`src/rtl/cam_capture.sv`:
```
// -----------------------------------------------------------------------------
// cam_capture
//
// Camera capture front end for the OV7670 path. Assembles the 8-bit camera
// byte stream into 12-bit RGB444 pixels (from RGB444, RGB565 or grayscale Y
// input) and writes them sequentially into the frame-buffer DP RAM. Capture is
// locked to CAM_vsync, bounded to IMG_W pixels per line and IMG_H lines per
// frame, and flags frame completion and malformed lines.
//
// Ports:
//   CAM_pclk        in   1   pixel clock, all logic on the rising edge
//   rst             in   1   synchronous active-high reset
//   CAM_px_data     in   8   camera data byte
//   CAM_vsync       in   1   high = vertical blanking
//   CAM_href        in   1   high = valid byte on CAM_px_data
//   mode            in   2   0 RGB444, 1 RGB565, 2 gray Y, 3 treated as 0
//   DP_RAM_regW     out  1   write strobe, one cycle per committed pixel
//   DP_RAM_addr_in  out  AW  write address (holds while DP_RAM_regW = 0)
//   DP_RAM_data_in  out  DW  write data {R[3:0],G[3:0],B[3:0]}
//   frame_done      out  1   one-cycle pulse at the end of a captured frame
//   line_err        out  1   one-cycle pulse at the end of a malformed line
//   busy            out  1   high while a frame is being captured
// -----------------------------------------------------------------------------
module cam_capture #(
    parameter int AW    = 15,
    parameter int DW    = 12,
    parameter int IMG_W = 160,
    parameter int IMG_H = 120
) (
    input  logic          CAM_pclk,
    input  logic          rst,
    input  logic [7:0]    CAM_px_data,
    input  logic          CAM_vsync,
    input  logic          CAM_href,
    input  logic [1:0]    mode,
    output logic          DP_RAM_regW,
    output logic [AW-1:0] DP_RAM_addr_in,
    output logic [DW-1:0] DP_RAM_data_in,
    output logic          frame_done,
    output logic          line_err,
    output logic          busy
);

    // col must be able to hold IMG_W itself (saturation value); row likewise.
    localparam int CW = $clog2(IMG_W + 1);
    localparam int RW = $clog2(IMG_H + 1);
    localparam logic [CW-1:0] COL_END = CW'(IMG_W);
    localparam logic [RW-1:0] ROW_END = RW'(IMG_H);

    typedef enum logic [1:0] {
        S_SYNC   = 2'd0,
        S_BLANK  = 2'd1,
        S_ACTIVE = 2'd2
    } state_e;

    typedef enum logic [1:0] {
        MODE_RGB444 = 2'd0,
        MODE_RGB565 = 2'd1,
        MODE_GRAY   = 2'd2,
        MODE_RSVD   = 2'd3
    } mode_e;

    state_e          state;
    state_e          state_nxt;
    mode_e           mode_q;
    logic [AW-1:0]   wp;
    logic [CW-1:0]   col;
    logic [RW-1:0]   row;
    logic            col_ovf;   // more than IMG_W pixels completed on this line
    logic            phase;     // first byte of a 2-byte pixel is held in b0
    logic [7:0]      b0;
    logic            href_q;    // href seen high during capture last cycle

    logic            frame_start;
    logic            frame_end;
    logic            byte_en;
    logic            line_end;
    logic            two_byte;
    logic            pix_done;
    logic [DW-1:0]   pix;

    // -------------------------------------------------------------------------
    // FSM: state register
    // -------------------------------------------------------------------------
    // NOTE: sequential state uses non-blocking assignments so every register
    // samples values from before the edge, independent of statement order.
    always_ff @(posedge CAM_pclk) begin
        if (rst) begin
            state <= S_SYNC;
        end else begin
            state <= state_nxt;
        end
    end

    // -------------------------------------------------------------------------
    // FSM: next state. S_SYNC waits for a vsync high so that a frame already
    // in progress at reset is never partially captured.
    // -------------------------------------------------------------------------
    // NOTE: every combinational output gets a default first, so no path
    // through the block leaves a variable unassigned and no latch is inferred.
    always_comb begin
        state_nxt = state;
        case (state)
            S_SYNC:   if (CAM_vsync)  state_nxt = S_BLANK;
            S_BLANK:  if (!CAM_vsync) state_nxt = S_ACTIVE;
            S_ACTIVE: if (CAM_vsync)  state_nxt = S_BLANK;
            default:                  state_nxt = S_SYNC;
        endcase
    end

    // -------------------------------------------------------------------------
    // FSM: outputs and per-cycle decodes. vsync wins over href, so no byte is
    // accepted in the cycle that ends the frame; a line end in that same cycle
    // is still processed so its line_err coincides with frame_done.
    // -------------------------------------------------------------------------
    always_comb begin
        busy        = (state == S_ACTIVE);
        frame_start = (state == S_BLANK) && !CAM_vsync;
        frame_end   = (state == S_ACTIVE) && CAM_vsync;
        byte_en     = (state == S_ACTIVE) && CAM_href && !CAM_vsync;
        line_end    = (state == S_ACTIVE) && href_q && !CAM_href;
    end

    // -------------------------------------------------------------------------
    // Pixel formatting. The current byte is always the last one of the pixel.
    // RGB565 keeps the top 4 bits of each component.
    // -------------------------------------------------------------------------
    assign two_byte = (mode_q != MODE_GRAY);
    assign pix_done = byte_en && (!two_byte || phase);

    always_comb begin
        case (mode_q)
            MODE_RGB565: pix = {b0[7:4], b0[2:0], CAM_px_data[7], CAM_px_data[4:1]};
            MODE_GRAY:   pix = {3{CAM_px_data[7:4]}};
            default:     pix = {b0[3:0], CAM_px_data};
        endcase
    end

    // -------------------------------------------------------------------------
    // Datapath: byte assembly, bounded pixel commit, line/frame bookkeeping.
    // -------------------------------------------------------------------------
    always_ff @(posedge CAM_pclk) begin
        if (rst) begin
            mode_q         <= MODE_RGB444;
            wp             <= '0;
            col            <= '0;
            row            <= '0;
            col_ovf        <= 1'b0;
            phase          <= 1'b0;
            b0             <= '0;
            href_q         <= 1'b0;
            DP_RAM_regW    <= 1'b0;
            DP_RAM_addr_in <= '0;
            DP_RAM_data_in <= '0;
            frame_done     <= 1'b0;
            line_err       <= 1'b0;
        end else begin
            DP_RAM_regW <= 1'b0;
            line_err    <= 1'b0;
            frame_done  <= frame_end;
            href_q      <= busy && CAM_href;

            if (frame_start) begin
                mode_q  <= mode_e'(mode);
                wp      <= '0;
                col     <= '0;
                row     <= '0;
                col_ovf <= 1'b0;
                phase   <= 1'b0;
            end else if (line_end) begin
                // Any pending half pixel is simply dropped with phase.
                line_err <= (col != COL_END) || col_ovf || phase;
                col      <= '0;
                col_ovf  <= 1'b0;
                phase    <= 1'b0;
                if (row != ROW_END) begin
                    row <= row + RW'(1);
                end
            end else if (byte_en && two_byte && !phase) begin
                b0    <= CAM_px_data;
                phase <= 1'b1;
            end else if (pix_done) begin
                phase <= 1'b0;
                if (col != COL_END) begin
                    col <= col + CW'(1);
                    // Committed pixels are bounded to IMG_W*IMG_H, so wp
                    // cannot wrap within a frame.
                    if (row != ROW_END) begin
                        DP_RAM_regW    <= 1'b1;
                        DP_RAM_addr_in <= wp;
                        DP_RAM_data_in <= pix;
                        wp             <= wp + AW'(1);
                    end
                end else begin
                    col_ovf <= 1'b1;
                end
            end
        end
    end

endmodule
```
`config.mk`:
```
export PLATFORM = ihp-sg13g2
export DESIGN_NAME = cam_capture
export DESIGN_NICKNAME = d
export VERILOG_FILES = /design/src/rtl/cam_capture.sv
export SDC_FILE = /design/constraint.sdc
export NUM_CORES = 1
export LEC_CHECK = 0
export BUFFER_PORTS_ARGS = -buffer_cell sg13g2_buf_2
export CORE_MARGIN = 25
export CORE_UTILIZATION = 40
export DETAILED_ROUTE_END_ITERATION = 16
export HOLD_SLACK_MARGIN = 0.03
export PLACE_DENSITY = 0.61
export SLEW_MARGIN = 20
export SYNTH_ARGS = -nofsm -noshare
export SYNTH_HDL_FRONTEND = slang
export SYNTH_SLANG_ARGS = --single-unit
```
`constraint.sdc`:
```
create_clock -name CAM_pclk -period 2.25 [get_ports CAM_pclk]
set_input_delay 0.3375 -clock CAM_pclk [delete_from_list [all_inputs] [get_ports CAM_pclk]]
set_output_delay 0.3375 -clock CAM_pclk [all_outputs]
set_load 0.03 [all_outputs]
```
======== Yosys cells after proc, flatten, opt, wreduce, memory -nomap -nowiden ========
Index checks and enable logic that the tools add are counted.
word-level totals
  logic and storage cells ................. 68
  register bits after elaboration ......... 75
  input port bits ......................... 14
cells by class
  bitwise logic cells ..................... 5
  muxes and demuxes ....................... 7
  equal/unequal tests ..................... 9
  reduce and logical (&&, ||, !) cells .... 30
  add/subtract/negate cells ............... 3
operators by type and width
  kind                                                                   count
  12-bit one-hot mux with 2 select lines                                 1
  15-bit by 1-bit adder with 15-bit output, second input constant        1
  1-bit logical AND                                                      9
  3-bit AND reduction                                                    3
  8-bit by 1-bit adder with 8-bit output, second input constant          1
  8-bit != test, second input constant                                   1
  7-bit by 1-bit adder with 7-bit output, second input constant          1
  7-bit != test, second input constant                                   1
  6-bit AND reduction                                                    1
  3-bit OR reduction                                                     2
  6-bit OR reduction                                                     1
  1-bit NOT                                                              5
  5-bit AND reduction                                                    1
  2-bit by 1-bit equality test with 1-bit output, second input constant  2
  2-bit equality test, second input constant                             2
  1-bit zero test                                                        4
  2-bit two-way mux                                                      2
  2-bit != test, second input constant                                   2
  2-bit one-hot mux with 2 select lines                                  1
  2-bit AND reduction                                                    2
  2-bit OR reduction                                                     2
  1-bit logical OR                                                       3
  1-bit two-way mux                                                      3
  2-bit zero test                                                        1
  2 further kinds                                                        2

======== Depth between registers and ports, before layout ========
Gate-level depths: netlist (run 1).
  depth after elaboration ................. 7
  gate-level depth with buffers ........... 7
  gate-level depth less buffers ........... 5

======== Worst setup path before layout (run 1) ========
OpenSTA, ideal clock, no wires.
  path kind ............................... in2reg
  start point ............................. input port CAM_href
  end point ............................... register DP_RAM_data_in[10]
  buffers on the path ..................... 2
  arrival time ............................ 1152 ps
  slack ................................... 972 ps
  cell stages on the path ................. 7
  library setup time ...................... 126 ps
  cells stage by stage .................... nand3b_1 > nor2_2 > nand4_1 > buf_4 > buf_4 > or4_1 > a21oi_1
on the way
  cells in the longest elaborated chain, start to end .. 6
  elaborated cells between the ends (all ways) .. 10
  classes of those cells .................. 2 x bitwise; 8 x reduce/logical
ends and longest elaborated chain
  what                                      line  text
  start: declaration                        34    input logic CAM_href,
  1-bit logical AND (2 in a row)            120   byte_en = (state == S_ACTIVE) && CAM_href && !CAM_vsync;
  1-bit logical AND (2 in a row)            179   end else if (byte_en && two_byte && !phase) begin
  1-bit NOT (no source line)                n/a
  6-bit AND reduction (no source line) (*)  n/a
  end signal: assignment                    191   DP_RAM_data_in <= pix;
  end: declaration                          38    output logic [DW-1:0] DP_RAM_data_in,
Every way passes the cells marked *; elsewhere a longest branch is shown, timed or not.
A chain may end at the register's enable or synchronous reset.

======== Final worst setup path (run 1) ========
  start point ............................. register col[0]
  end point ............................... register DP_RAM_addr_in[14]
on the way
  cells in the longest elaborated chain, start to end .. 2
ends and longest elaborated chain
  what                                  line  text
  start: declaration                    67    logic [CW-1:0] col;
  start signal: assignment              185   col <= col + CW'(1);
  8-bit != test                         184   if (col != COL_END) begin
  6-bit AND reduction (no source line)  n/a
  end signal: assignment                190   DP_RAM_addr_in <= wp;
  end: declaration                      37    output logic [AW-1:0] DP_RAM_addr_in,
No other way between the ends.

==> impl_metrics.env, run 1 <==
export IMPL_status="finished, violations left"
export IMPL_violations="fanout limit"
export IMPL_syn_area_mm2=0.00658
export IMPL_tritoncts="done"
export IMPL_firstDrtPassIters=4
export IMPL_hold_viol_final=0
export IMPL_p_sw_uw=411
export IMPL_fin_setup_tns_ns=0
export IMPL_cts_hold_buf=0
export IMPL_layout_drive_gt1_share_pct=12.5
export IMPL_startpoint_type="register"
export IMPL_p_leak_nw=525
export IMPL_finClkSkew_ns=0.00368
export IMPL_die_w_um=178
export IMPL_grt_max_degree=17
export IMPL_ctsResizeCount=0
export IMPL_clk_path_buf_depth=2
export IMPL_core_area_mm2=0.0159
export IMPL_fmax_mhz=599
export IMPL_antennaDiodeCount=0
export IMPL_fp_row_count=33
export IMPL_syn_area_per_cell_um2=16.9
export IMPL_dieArea_mm2=0.0318
export IMPL_wire_per_inst_um=21.3
export IMPL_p_int_mw=2.37
export IMPL_finalCritPeriodShare_pct=74.2
export IMPL_rsz0062_at_grt="false"
export IMPL_grt_pass1_wl_um=18900
export IMPL_place_gp_congestion=0.492
export IMPL_cp_startpoint="col[0]"
export IMPL_ys_seq_area_share_pct=55.8
export IMPL_power_density_mw_per_mm2=349
export IMPL_port_buffers=44
export IMPL_drt_iter0_drc=103
export IMPL_final_util_pct=50.0
export IMPL_yosys_warnings=1
export IMPL_fin_crit_ns=1.67
export IMPL_vias_per_cell=5.41
export IMPL_dp_hpwl_um=8800
export IMPL_p_comb_share_pct=2.5
export IMPL_drc=0
export IMPL_power_frac_seq_pct=65.1
export IMPL_pin_count=45
export IMPL_ir_worst_vdd_uv=7640
export IMPL_cts_max_level=4
export IMPL_worstSkewPairLatency_ns=0.33
export IMPL_reg2regPathDepth=8
export IMPL_overflow=0
export IMPL_max_cap_violations=0
export IMPL_cp_max_fo=8
export IMPL_start_util_pct=41.3
export IMPL_finalMaxSlewViolations=0
export IMPL_drv_fanout=1
export IMPL_nets=547
export IMPL_pwr_share_clk_pct=32.4
export IMPL_worstPathRequired_ns=2.45
export IMPL_max_slew_margin_rel_pct=85.1
export IMPL_crit_type="register to register"
export IMPL_clock_sinks=75
export IMPL_worst_setup_path_end_kind="register"
export IMPL_area_delta_synth_final_pct=21.1
export IMPL_ys_types=30
export IMPL_switching_share_pct=14.8
export IMPL_hold_depth=2
export IMPL_worstHoldStart="rst"
export IMPL_via_count=2902
export IMPL_critPathArrivalTime_ns=1.87
export IMPL_drtAntennaViolNets=0
export IMPL_min_path_type="input port to register"
export IMPL_clockRootBuffer="buf_4"
export IMPL_die_y_um=178
export IMPL_worst_slew_pin_slew_ns=0.373
export IMPL_wl_um=11400
export IMPL_r2r_start="col[0]"
export IMPL_setup_viol_count_final=0
export IMPL_layout_common_cells="dfrbpq_1 (75), tiehi (75), nand2_1 (67)"
export IMPL_syn_inst=389
export IMPL_ys_ff_latch=75
export IMPL_clkTransAtPathRegs_ns=0.03
export IMPL_fillers=948
export IMPL_grt_usage_pct=5.24
export IMPL_taps=0
export IMPL_cts_setup_buffers=0
export IMPL_cts_buffers=17
export IMPL_antenna_found_initial=0
export IMPL_grt_pass1_vias=3030
-- synth_stat cells --
master | number | share of area [%]
nand3_1 | 13 | 1.8
nor4_1 | 3 | 0.50
nor2_1 | 59 | 6.5
mux2_1 | 8 | 2.2
and3_1 | 3 | 0.58
nand2b_2 | 1 | 0.22
a21oi_1 | 47 | 6.5
and4_1 | 2 | 0.44
nor2_2 | 1 | 0.17
or2_1 | 2 | 0.28
nand3b_1 | 4 | 0.77
nor4_2 | 1 | 0.33
nor3_1 | 9 | 1.2
inv_1 | 8 | 0.66
xor2_1 | 7 | 1.5
o21ai_1 | 13 | 1.8
tiehi | 1 | 0.11
nand2b_1 | 6 | 0.83
and2_1 | 4 | 0.55
or4_1 | 10 | 2.2
nor2b_1 | 2 | 0.28
nand4_1 | 12 | 2.0
buf_4 | 3 | 0.66
buf_2 | 6 | 0.83
or3_1 | 5 | 0.96
dfrbpq_1 | 75 | 56
buf_1 | 8 | 0.88
nor3_2 | 1 | 0.25
xnor2_1 | 8 | 1.8
nand2_1 | 67 | 7.4
-- per-layer routing --
layer	GRT usage (%)	wire, um	vias to the layer above
Metal1	-	-	1603
Metal2	13.6	6260	1263
Metal3	7.98	4980	36
Metal4	0	194	0
Metal5	0	0	-
-- kinds of logic (layout without fill, tap and decap cells) --
group / after synthesis / count (layout) / share of synthesized area, %
AOI/OAI and AO/OA: 60 / 60 / 8.27
xor gates and xnor gates: 15 / 15 / 3.31
buffers and inverters: 25 / 98 / 3.03
DFF: 75 / 75 / 55.8
muxes: 8 / 8 / 2.21
other: 1 / 75 / 0.110
and+or+nand+nor: 205 / 205 / 27.3
-- worst paths after layout --
| kind | to | slack (ns) |
|---|---|---|
| max | DP_RAM_addr_in[14] | 0.58 |
| min | href_q | 0.17 |
| max reg2reg | DP_RAM_addr_in[14] | 0.58 |
| min reg2reg | DP_RAM_addr_in[11] | 0.30 |
-- layout make-up --
| class | instances | area (um^2) | share of cell area [%] |
|---|---|---|---|
| clock buffers | 17 | 392 | 4.92 |
| clock inverters | 5 | 27.2 | 0.341 |
| inverters | 8 | 43.5 | 0.546 |
| multi-input cells | 288 | 2700 | 33.9 |
| flip-flops and latches | 75 | 3670 | 46.1 |
| tie cells | 75 | 544 | 6.83 |
| repair buffers | 68 | 588 | 7.38 |
-- through the flow --
| stage | total power [mW] | area, um^2 | worst slack (ns) | hold WS, ns | instances |
|---|---|---|---|---|---|
| after CTS | 2.81 | 7970 | 0.567 | 0.157 | 536 |
| after global placement | 1.90 | 7550 | 0.515 | 0.285 | 514 |
| after global routing | 2.87 | 7970 | 0.325 | 0.141 | 536 |
| final | 2.78 | 7970 | 0.580 | 0.173 | 536 |
| after floorplan | 1.87 | 7120 | 0.972 | 0.271 | 463 |
| after detailed placement | 1.90 | 7550 | 0.453 | 0.292 | 514 |
-- worst max-delay path: stages, from the launching register on --
cell and delay, ns:
dfrbpq_1 0.24, nor4_2 0.17, nand4_1 0.28, nand4_1 0.24
buf_4 0.17, buf_1 0.14, buf_1 0.15, nand2_1 0.07
a21oi_1 0.07
-- power groups by stage --
stage	combinational, mW	sequential, mW	clock [mW]
2_1_floorplan	0.0431	1.83	0
3_3_place_gp	0.0681	1.83	0
3_5_place_dp	0.0686	1.83	0
4_1_cts	0.0687	1.81	0.930
5_1_grt	0.0805	1.81	0.986
6_report	0.0694	1.81	0.901
-- state kept, by name (all words and copies together) (netlist names) --
signal,count
wp,15
DP_RAM_addr_in,15
phase,1
DP_RAM_data_in,12
col,8
row,7
col_ovf,1
state,2
b0,8
href_q,1
frame_done,1
DP_RAM_regW,1
mode_q,2
line_err,1
Note: power is estimated with default switching activity, not from simulation.
==> inputs of run 2 (changes only) <==
--- a/config.mk
+++ b/config.mk
@@ -10,7 +10,7 @@
 export CORE_UTILIZATION = 40
 export DETAILED_ROUTE_END_ITERATION = 16
 export HOLD_SLACK_MARGIN = 0.03
-export PLACE_DENSITY = 0.61
+export PLACE_DENSITY = 0.63
 export SLEW_MARGIN = 20
 export SYNTH_ARGS = -nofsm -noshare
 export SYNTH_HDL_FRONTEND = slang
==> constraint.sdc (replaced) <==
create_clock -name CAM_pclk -period 1.35 [get_ports CAM_pclk]
set_input_delay 0.2025 -clock CAM_pclk [delete_from_list [all_inputs] [get_ports CAM_pclk]]
set_output_delay 0.2025 -clock CAM_pclk [all_outputs]
set_load 0.03 [all_outputs]
==> impl_metrics.env, run 2 (synthesis results as in run 1) <==
export IMPL_cts_max_level=4
export IMPL_reg_top3="DP_RAM_addr_in x15, wp x15, DP_RAM_data_in x12"
export IMPL_dieArea_mm2=0.0318
export IMPL_worst_slew_pin_slew_ns=0.293
export IMPL_violations="fanout limit"
export IMPL_cp_num_buf_inv=2
export IMPL_worstSkewPairLatency_ns=0.34
export IMPL_grt_usage_pct=5.45
export IMPL_pin_count=45
export IMPL_taps=0
export IMPL_antennaDiodeCount=0
export IMPL_grt_max_degree=17
export IMPL_startpoint_type="register"
export IMPL_antenna_found_initial=0
export IMPL_grt_pass1_wl_um=19500
export IMPL_cp_slowest_cell="dfrbpq_2"
export IMPL_firstDrtPassIters=5
export IMPL_fp_row_count=33
export IMPL_overflow=0
export IMPL_port_buffers=44
export IMPL_status="finished, violations left"
export IMPL_crit_family="simple AND/OR/NAND/NOR gates"
export IMPL_clockRootBuffer="buf_4"
export IMPL_via_count=2991
export IMPL_nets=574
export IMPL_finalMaxSlewViolations=0
export IMPL_worst_setup_path_end_kind="register"
export IMPL_drt_iter0_drc=194
export IMPL_setup_viol_count_final=0
export IMPL_dp_hpwl_um=9320
export IMPL_p_leak_nw=509
export IMPL_rsz0062_at_grt="false"
export IMPL_start_util_pct=41.3
export IMPL_finClkSkew_ns=0.00606
export IMPL_ir_worst_vdd_uv=9200
export IMPL_min_path_type="input port to register"
export IMPL_cp_max_fo=6
export IMPL_final_common_cell="tiehi"
export IMPL_place_gp_congestion=0.489
export IMPL_vias_per_cell=5.31
export IMPL_dpl_cell_area_mm2=0.00781
export IMPL_wire_per_inst_um=21.5
export IMPL_cts_buffers=17
export IMPL_core_area_mm2=0.0159
export IMPL_drv_fanout=1
export IMPL_drtAntennaViolNets=0
export IMPL_power_density_mw_per_mm2=561
export IMPL_critPathArrivalTime_ns=1.48
export IMPL_cpPeakStageDelay_ns=0.19
export IMPL_tritoncts="done"
export IMPL_fmax_mhz=790
export IMPL_max_slew_margin_rel_pct=88.3
export IMPL_area_delta_synth_final_pct=25.9
export IMPL_clock_sinks=75
export IMPL_hold_slack_ns=0.0457
export IMPL_clkTransAtPathRegs_ns=0.03
export IMPL_hold_viol_final=0
export IMPL_max_cap_violations=0
export IMPL_wl_um=12100
export IMPL_die_y_um=178
export IMPL_clk_path_buf_depth=2
export IMPL_drc=0
export IMPL_cpMostUsedCell="buf_2"
export IMPL_layout_drive_gt1_share_pct=15.6
export IMPL_layout_common_cells="tiehi (75), dfrbpq_1 (73), nand2_1 (67)"
export IMPL_final_area_mm2=0.00828
export IMPL_finalCritPeriodShare_pct=93.8
export IMPL_die_w_um=178
export IMPL_fin_setup_tns_ns=0
export IMPL_grt_pass1_vias=3156
export IMPL_crit_type="register to register"
export IMPL_worstPathRequired_ns=1.57
export IMPL_worstPathCellList="nand3b_1 > nor2_2 > buf_2 > and4_1 > buf_2 > nand4_1 > mux2_1"
export IMPL_fin_crit_ns=1.27
## run 2: cell types whose count changed in the layout (fill, tap and decap cells not counted), sizes merged
cell / before / now
dlygate4sd3: 0 / 1
buf: 85 / 111
## run 2: per-stage QoR
stage / setup slack (ns) / std cells / total power [mW] / util [%]
finish: 0.0837 / 563 / 4.65 / 52.0
global route: 0.000546 / 563 / 4.81 / 52.0
CTS: 0.0318 / 560 / 4.69 / 51.7
detailed placement: 0.00672 / 538 / 3.17 / 49.0
global placement: 0.0475 / 538 / 3.17 / 49.0
floorplan: 0.200 / 463 / 3.12 / -
## run 2: worst paths after layout
kind	cells after the start	slack, ns	end	start
hold / removal	3	0.05	mode_q[1]	mode[1]
setup / recovery	7	0.08	wp[5]	state[0]
hold reg to reg	1	0.29	state[0]	state[1]
setup reg to reg	7	0.08	wp[5]	state[0]
## run 2: what timing repair did
| item | in CTS | in global routing |
|---|---|---|
| gates resized for setup | 0 | 8 |
| hold endpoints to repair | 0 | 1 |
| hold buffers | 0 | 1 |
| setup endpoints to repair | 0 | 25 |
| setup buffers | 0 | 2 |
## run 2: tightest hold or removal path: stages
cell,delay [ns]
buf_2,0.06
nand2_1,0.03
a21oi_1,0.05
## run 2: metal layers
metal / track usage [%] / vias to the layer above / wire length, um
Metal5: 0 / - / 0
Metal3: 8.21 / 24 / 5180
Metal4: 0 / 0 / 79
Metal1: - / 1656 / -
Metal2: 14.3 / 1311 / 6830
## run 2: area by class of cell
type / count / area, um^2
clock buffer: 17 / 392
clock inverter: 5 / 27.2
fill: 942 / 7640
inverter: 8 / 43.5
multi-input combinational: 288 / 2710
sequential: 75 / 3680
tie: 75 / 544
timing repair buffer: 95 / 894
## run 2: report_power, final
| part | switching, mW | internal [mW] |
|---|---|---|
| clock | 0.603 | 0.904 |
| sequential | 0.00327 | 3.01 |
| combinational | 0.0876 | 0.0391 |
| total | 0.694 | 3.96 |
==> inputs of run 3 (changes only) <==
--- a/config.mk
+++ b/config.mk
@@ -9,9 +9,9 @@
 export CORE_MARGIN = 25
 export CORE_UTILIZATION = 40
 export DETAILED_ROUTE_END_ITERATION = 16
-export HOLD_SLACK_MARGIN = 0.03
-export PLACE_DENSITY = 0.63
+export PLACE_DENSITY_LB_ADDON = 0.1
 export SLEW_MARGIN = 20
 export SYNTH_ARGS = -nofsm -noshare
 export SYNTH_HDL_FRONTEND = slang
 export SYNTH_SLANG_ARGS = --single-unit
+export TNS_END_PERCENT = 100
==> impl_metrics.env, run 3 (synthesis results as in run 1) <==
export IMPL_drc=0
export IMPL_fp_row_count=33
export IMPL_core_area_mm2=0.0159
export IMPL_cp_max_fo=8
export IMPL_worstSkewPairLatency_ns=0.34
export IMPL_place_gp_congestion=0.482
export IMPL_grt_usage_pct=5.39
export IMPL_final_common_cell="tiehi"
export IMPL_grt_max_degree=17
export IMPL_setup_viol_count_final=0
export IMPL_drv_fanout=1
export IMPL_critPathArrivalTime_ns=1.48
export IMPL_drtAntennaViolNets=0
export IMPL_switching_share_pct=15.0
export IMPL_wl_um=11800
export IMPL_worstPathRequired_ns=1.56
export IMPL_finClkSkew_ns=0.00386
export IMPL_power_density_mw_per_mm2=560
export IMPL_fin_crit_ns=1.27
export IMPL_antennaDiodeCount=0
export IMPL_overflow=0
export IMPL_dieArea_mm2=0.0318
export IMPL_area_delta_synth_final_pct=26.4
export IMPL_power_frac_seq_pct=64.8
export IMPL_register_area_mm2=0.00368
export IMPL_drt_iter0_drc=119
export IMPL_wl_metal4_um=60
export IMPL_status="finished, violations left"
export IMPL_p_leak_nw=506
export IMPL_min_path_type="input port to register"
export IMPL_antenna_found_initial=0
export IMPL_hold_slack_ns=0.0372
export IMPL_setup_ws_ns=0.0835
export IMPL_max_cap_violations=0
export IMPL_wire_per_inst_um=21.0
export IMPL_port_buffers=44
export IMPL_reg_top3="DP_RAM_addr_in x15, wp x15, DP_RAM_data_in x12"
export IMPL_die_y_um=178
export IMPL_fmax_mhz=790
export IMPL_vias_per_cell=5.29
export IMPL_violations="fanout limit"
export IMPL_firstDrtPassIters=4
export IMPL_multi_input_area_mm2=0.00273
export IMPL_layout_common_cells="tiehi (75), dfrbpq_1 (70), nand2_1 (66)"
export IMPL_tritoncts="done"
export IMPL_fillers=951
export IMPL_taps=0
export IMPL_p_int_mw=3.95
export IMPL_nets=573
export IMPL_finalCritPeriodShare_pct=93.8
export IMPL_worst_slew_pin_slew_ns=0.307
export IMPL_pin_count=45
export IMPL_final_util_pct=52.2
export IMPL_hold_viol_final=0
export IMPL_dr_wl_metal3_um=4880
export IMPL_dp_slack_ns=0.0317
export IMPL_start_util_pct=41.3
export IMPL_cts_buffers=17
export IMPL_die_w_um=178
export IMPL_via_count=2972
export IMPL_startpoint_type="register"
export IMPL_clk_path_buf_depth=2
export IMPL_rsz0062_at_grt="true"
export IMPL_clock_sinks=75
export IMPL_pwr_share_clk_pct=32.5
export IMPL_p_comb_share_pct=2.7
export IMPL_cts_hold_buf=0
export IMPL_wl_metal2_um=6870
export IMPL_cts_max_level=4
export IMPL_p_sw_uw=700
export IMPL_ir_worst_vdd_uv=6480
export IMPL_grt_pass1_vias=3206
export IMPL_grt_pass1_wl_um=19400
export IMPL_crit_type="register to register"
export IMPL_max_slew_margin_rel_pct=87.8
export IMPL_worst_setup_path_end_kind="register"
export IMPL_layout_drive_gt1_share_pct=16.2
export IMPL_dp_hpwl_um=9200
export IMPL_finalMaxSlewViolations=0
export IMPL_clockRootBuffer="buf_4"
export IMPL_clkTransAtPathRegs_ns=0.03
export IMPL_fin_setup_tns_ns=0
[run 3: per-layer routing]
layer / track usage, % / part of all wire, %
Metal5: 0 / 0
Metal4: 0.0287 / 0.51
Metal3: 7.93 / 41
Metal2: 14.3 / 58
[run 3: final timing paths]
check / slack, ns / from / end / cells past startpoint
worst max register to register: 0.08 / state[0] / DP_RAM_data_in[9] / 7
worst min register to register: 0.28 / state[1] / state[0] / 1
worst max-delay path: 0.08 / state[0] / DP_RAM_data_in[9] / 7
worst min-delay path: 0.04 / rst / mode_q[1] / 2
[run 3: timing repair]
| action | in CTS | in global routing |
|---|---|---|
| gates resized for setup | 0 | 18 |
| setup buffers | 0 | 1 |
| endpoints found under the setup margin | 0 | 31 |
[run 3: area by class of cell]
class                   instances  share of cell area (%)
flip-flops and latches         75                    44.3
multi-input cells             288                    32.8
repair buffers                 94                    10.8
tie cells                      75                    6.54
clock buffers                  17                    4.71
inverters                       8                   0.523
clock inverters                 5                   0.327
[run 3: power by group through the flow]
| stage | combinational, mW | clock (mW) | sequential, mW |
|---|---|---|---|
| CTS | 0.121 | 1.55 | 3.01 |
| detailed placement | 0.120 | 0 | 3.05 |
| finish | 0.125 | 1.51 | 3.02 |
| global placement | 0.121 | 0 | 3.05 |
| floorplan | 0.0718 | 0 | 3.05 |
| global route | 0.143 | 1.65 | 3.01 |
[run 3: critical path, stage by stage (launching register included)]
cell and delay (ns):
dfrbpq_2 0.19, nand3b_1 0.14, nor2_2 0.11, nand4_1 0.20, buf_8 0.15, buf_8 0.08
or4_1 0.21, a21oi_1 0.06
[run 3: through the flow]
step / instance area, um^2 / cells / power (mW)
after floorplan: 7120 / 463 / 3.12
after global placement: 7820 / 539 / 3.17
after detailed placement: 7820 / 539 / 3.17
after CTS: 8240 / 561 / 4.69
after global routing: 8320 / 562 / 4.81
final: 8320 / 562 / 4.66
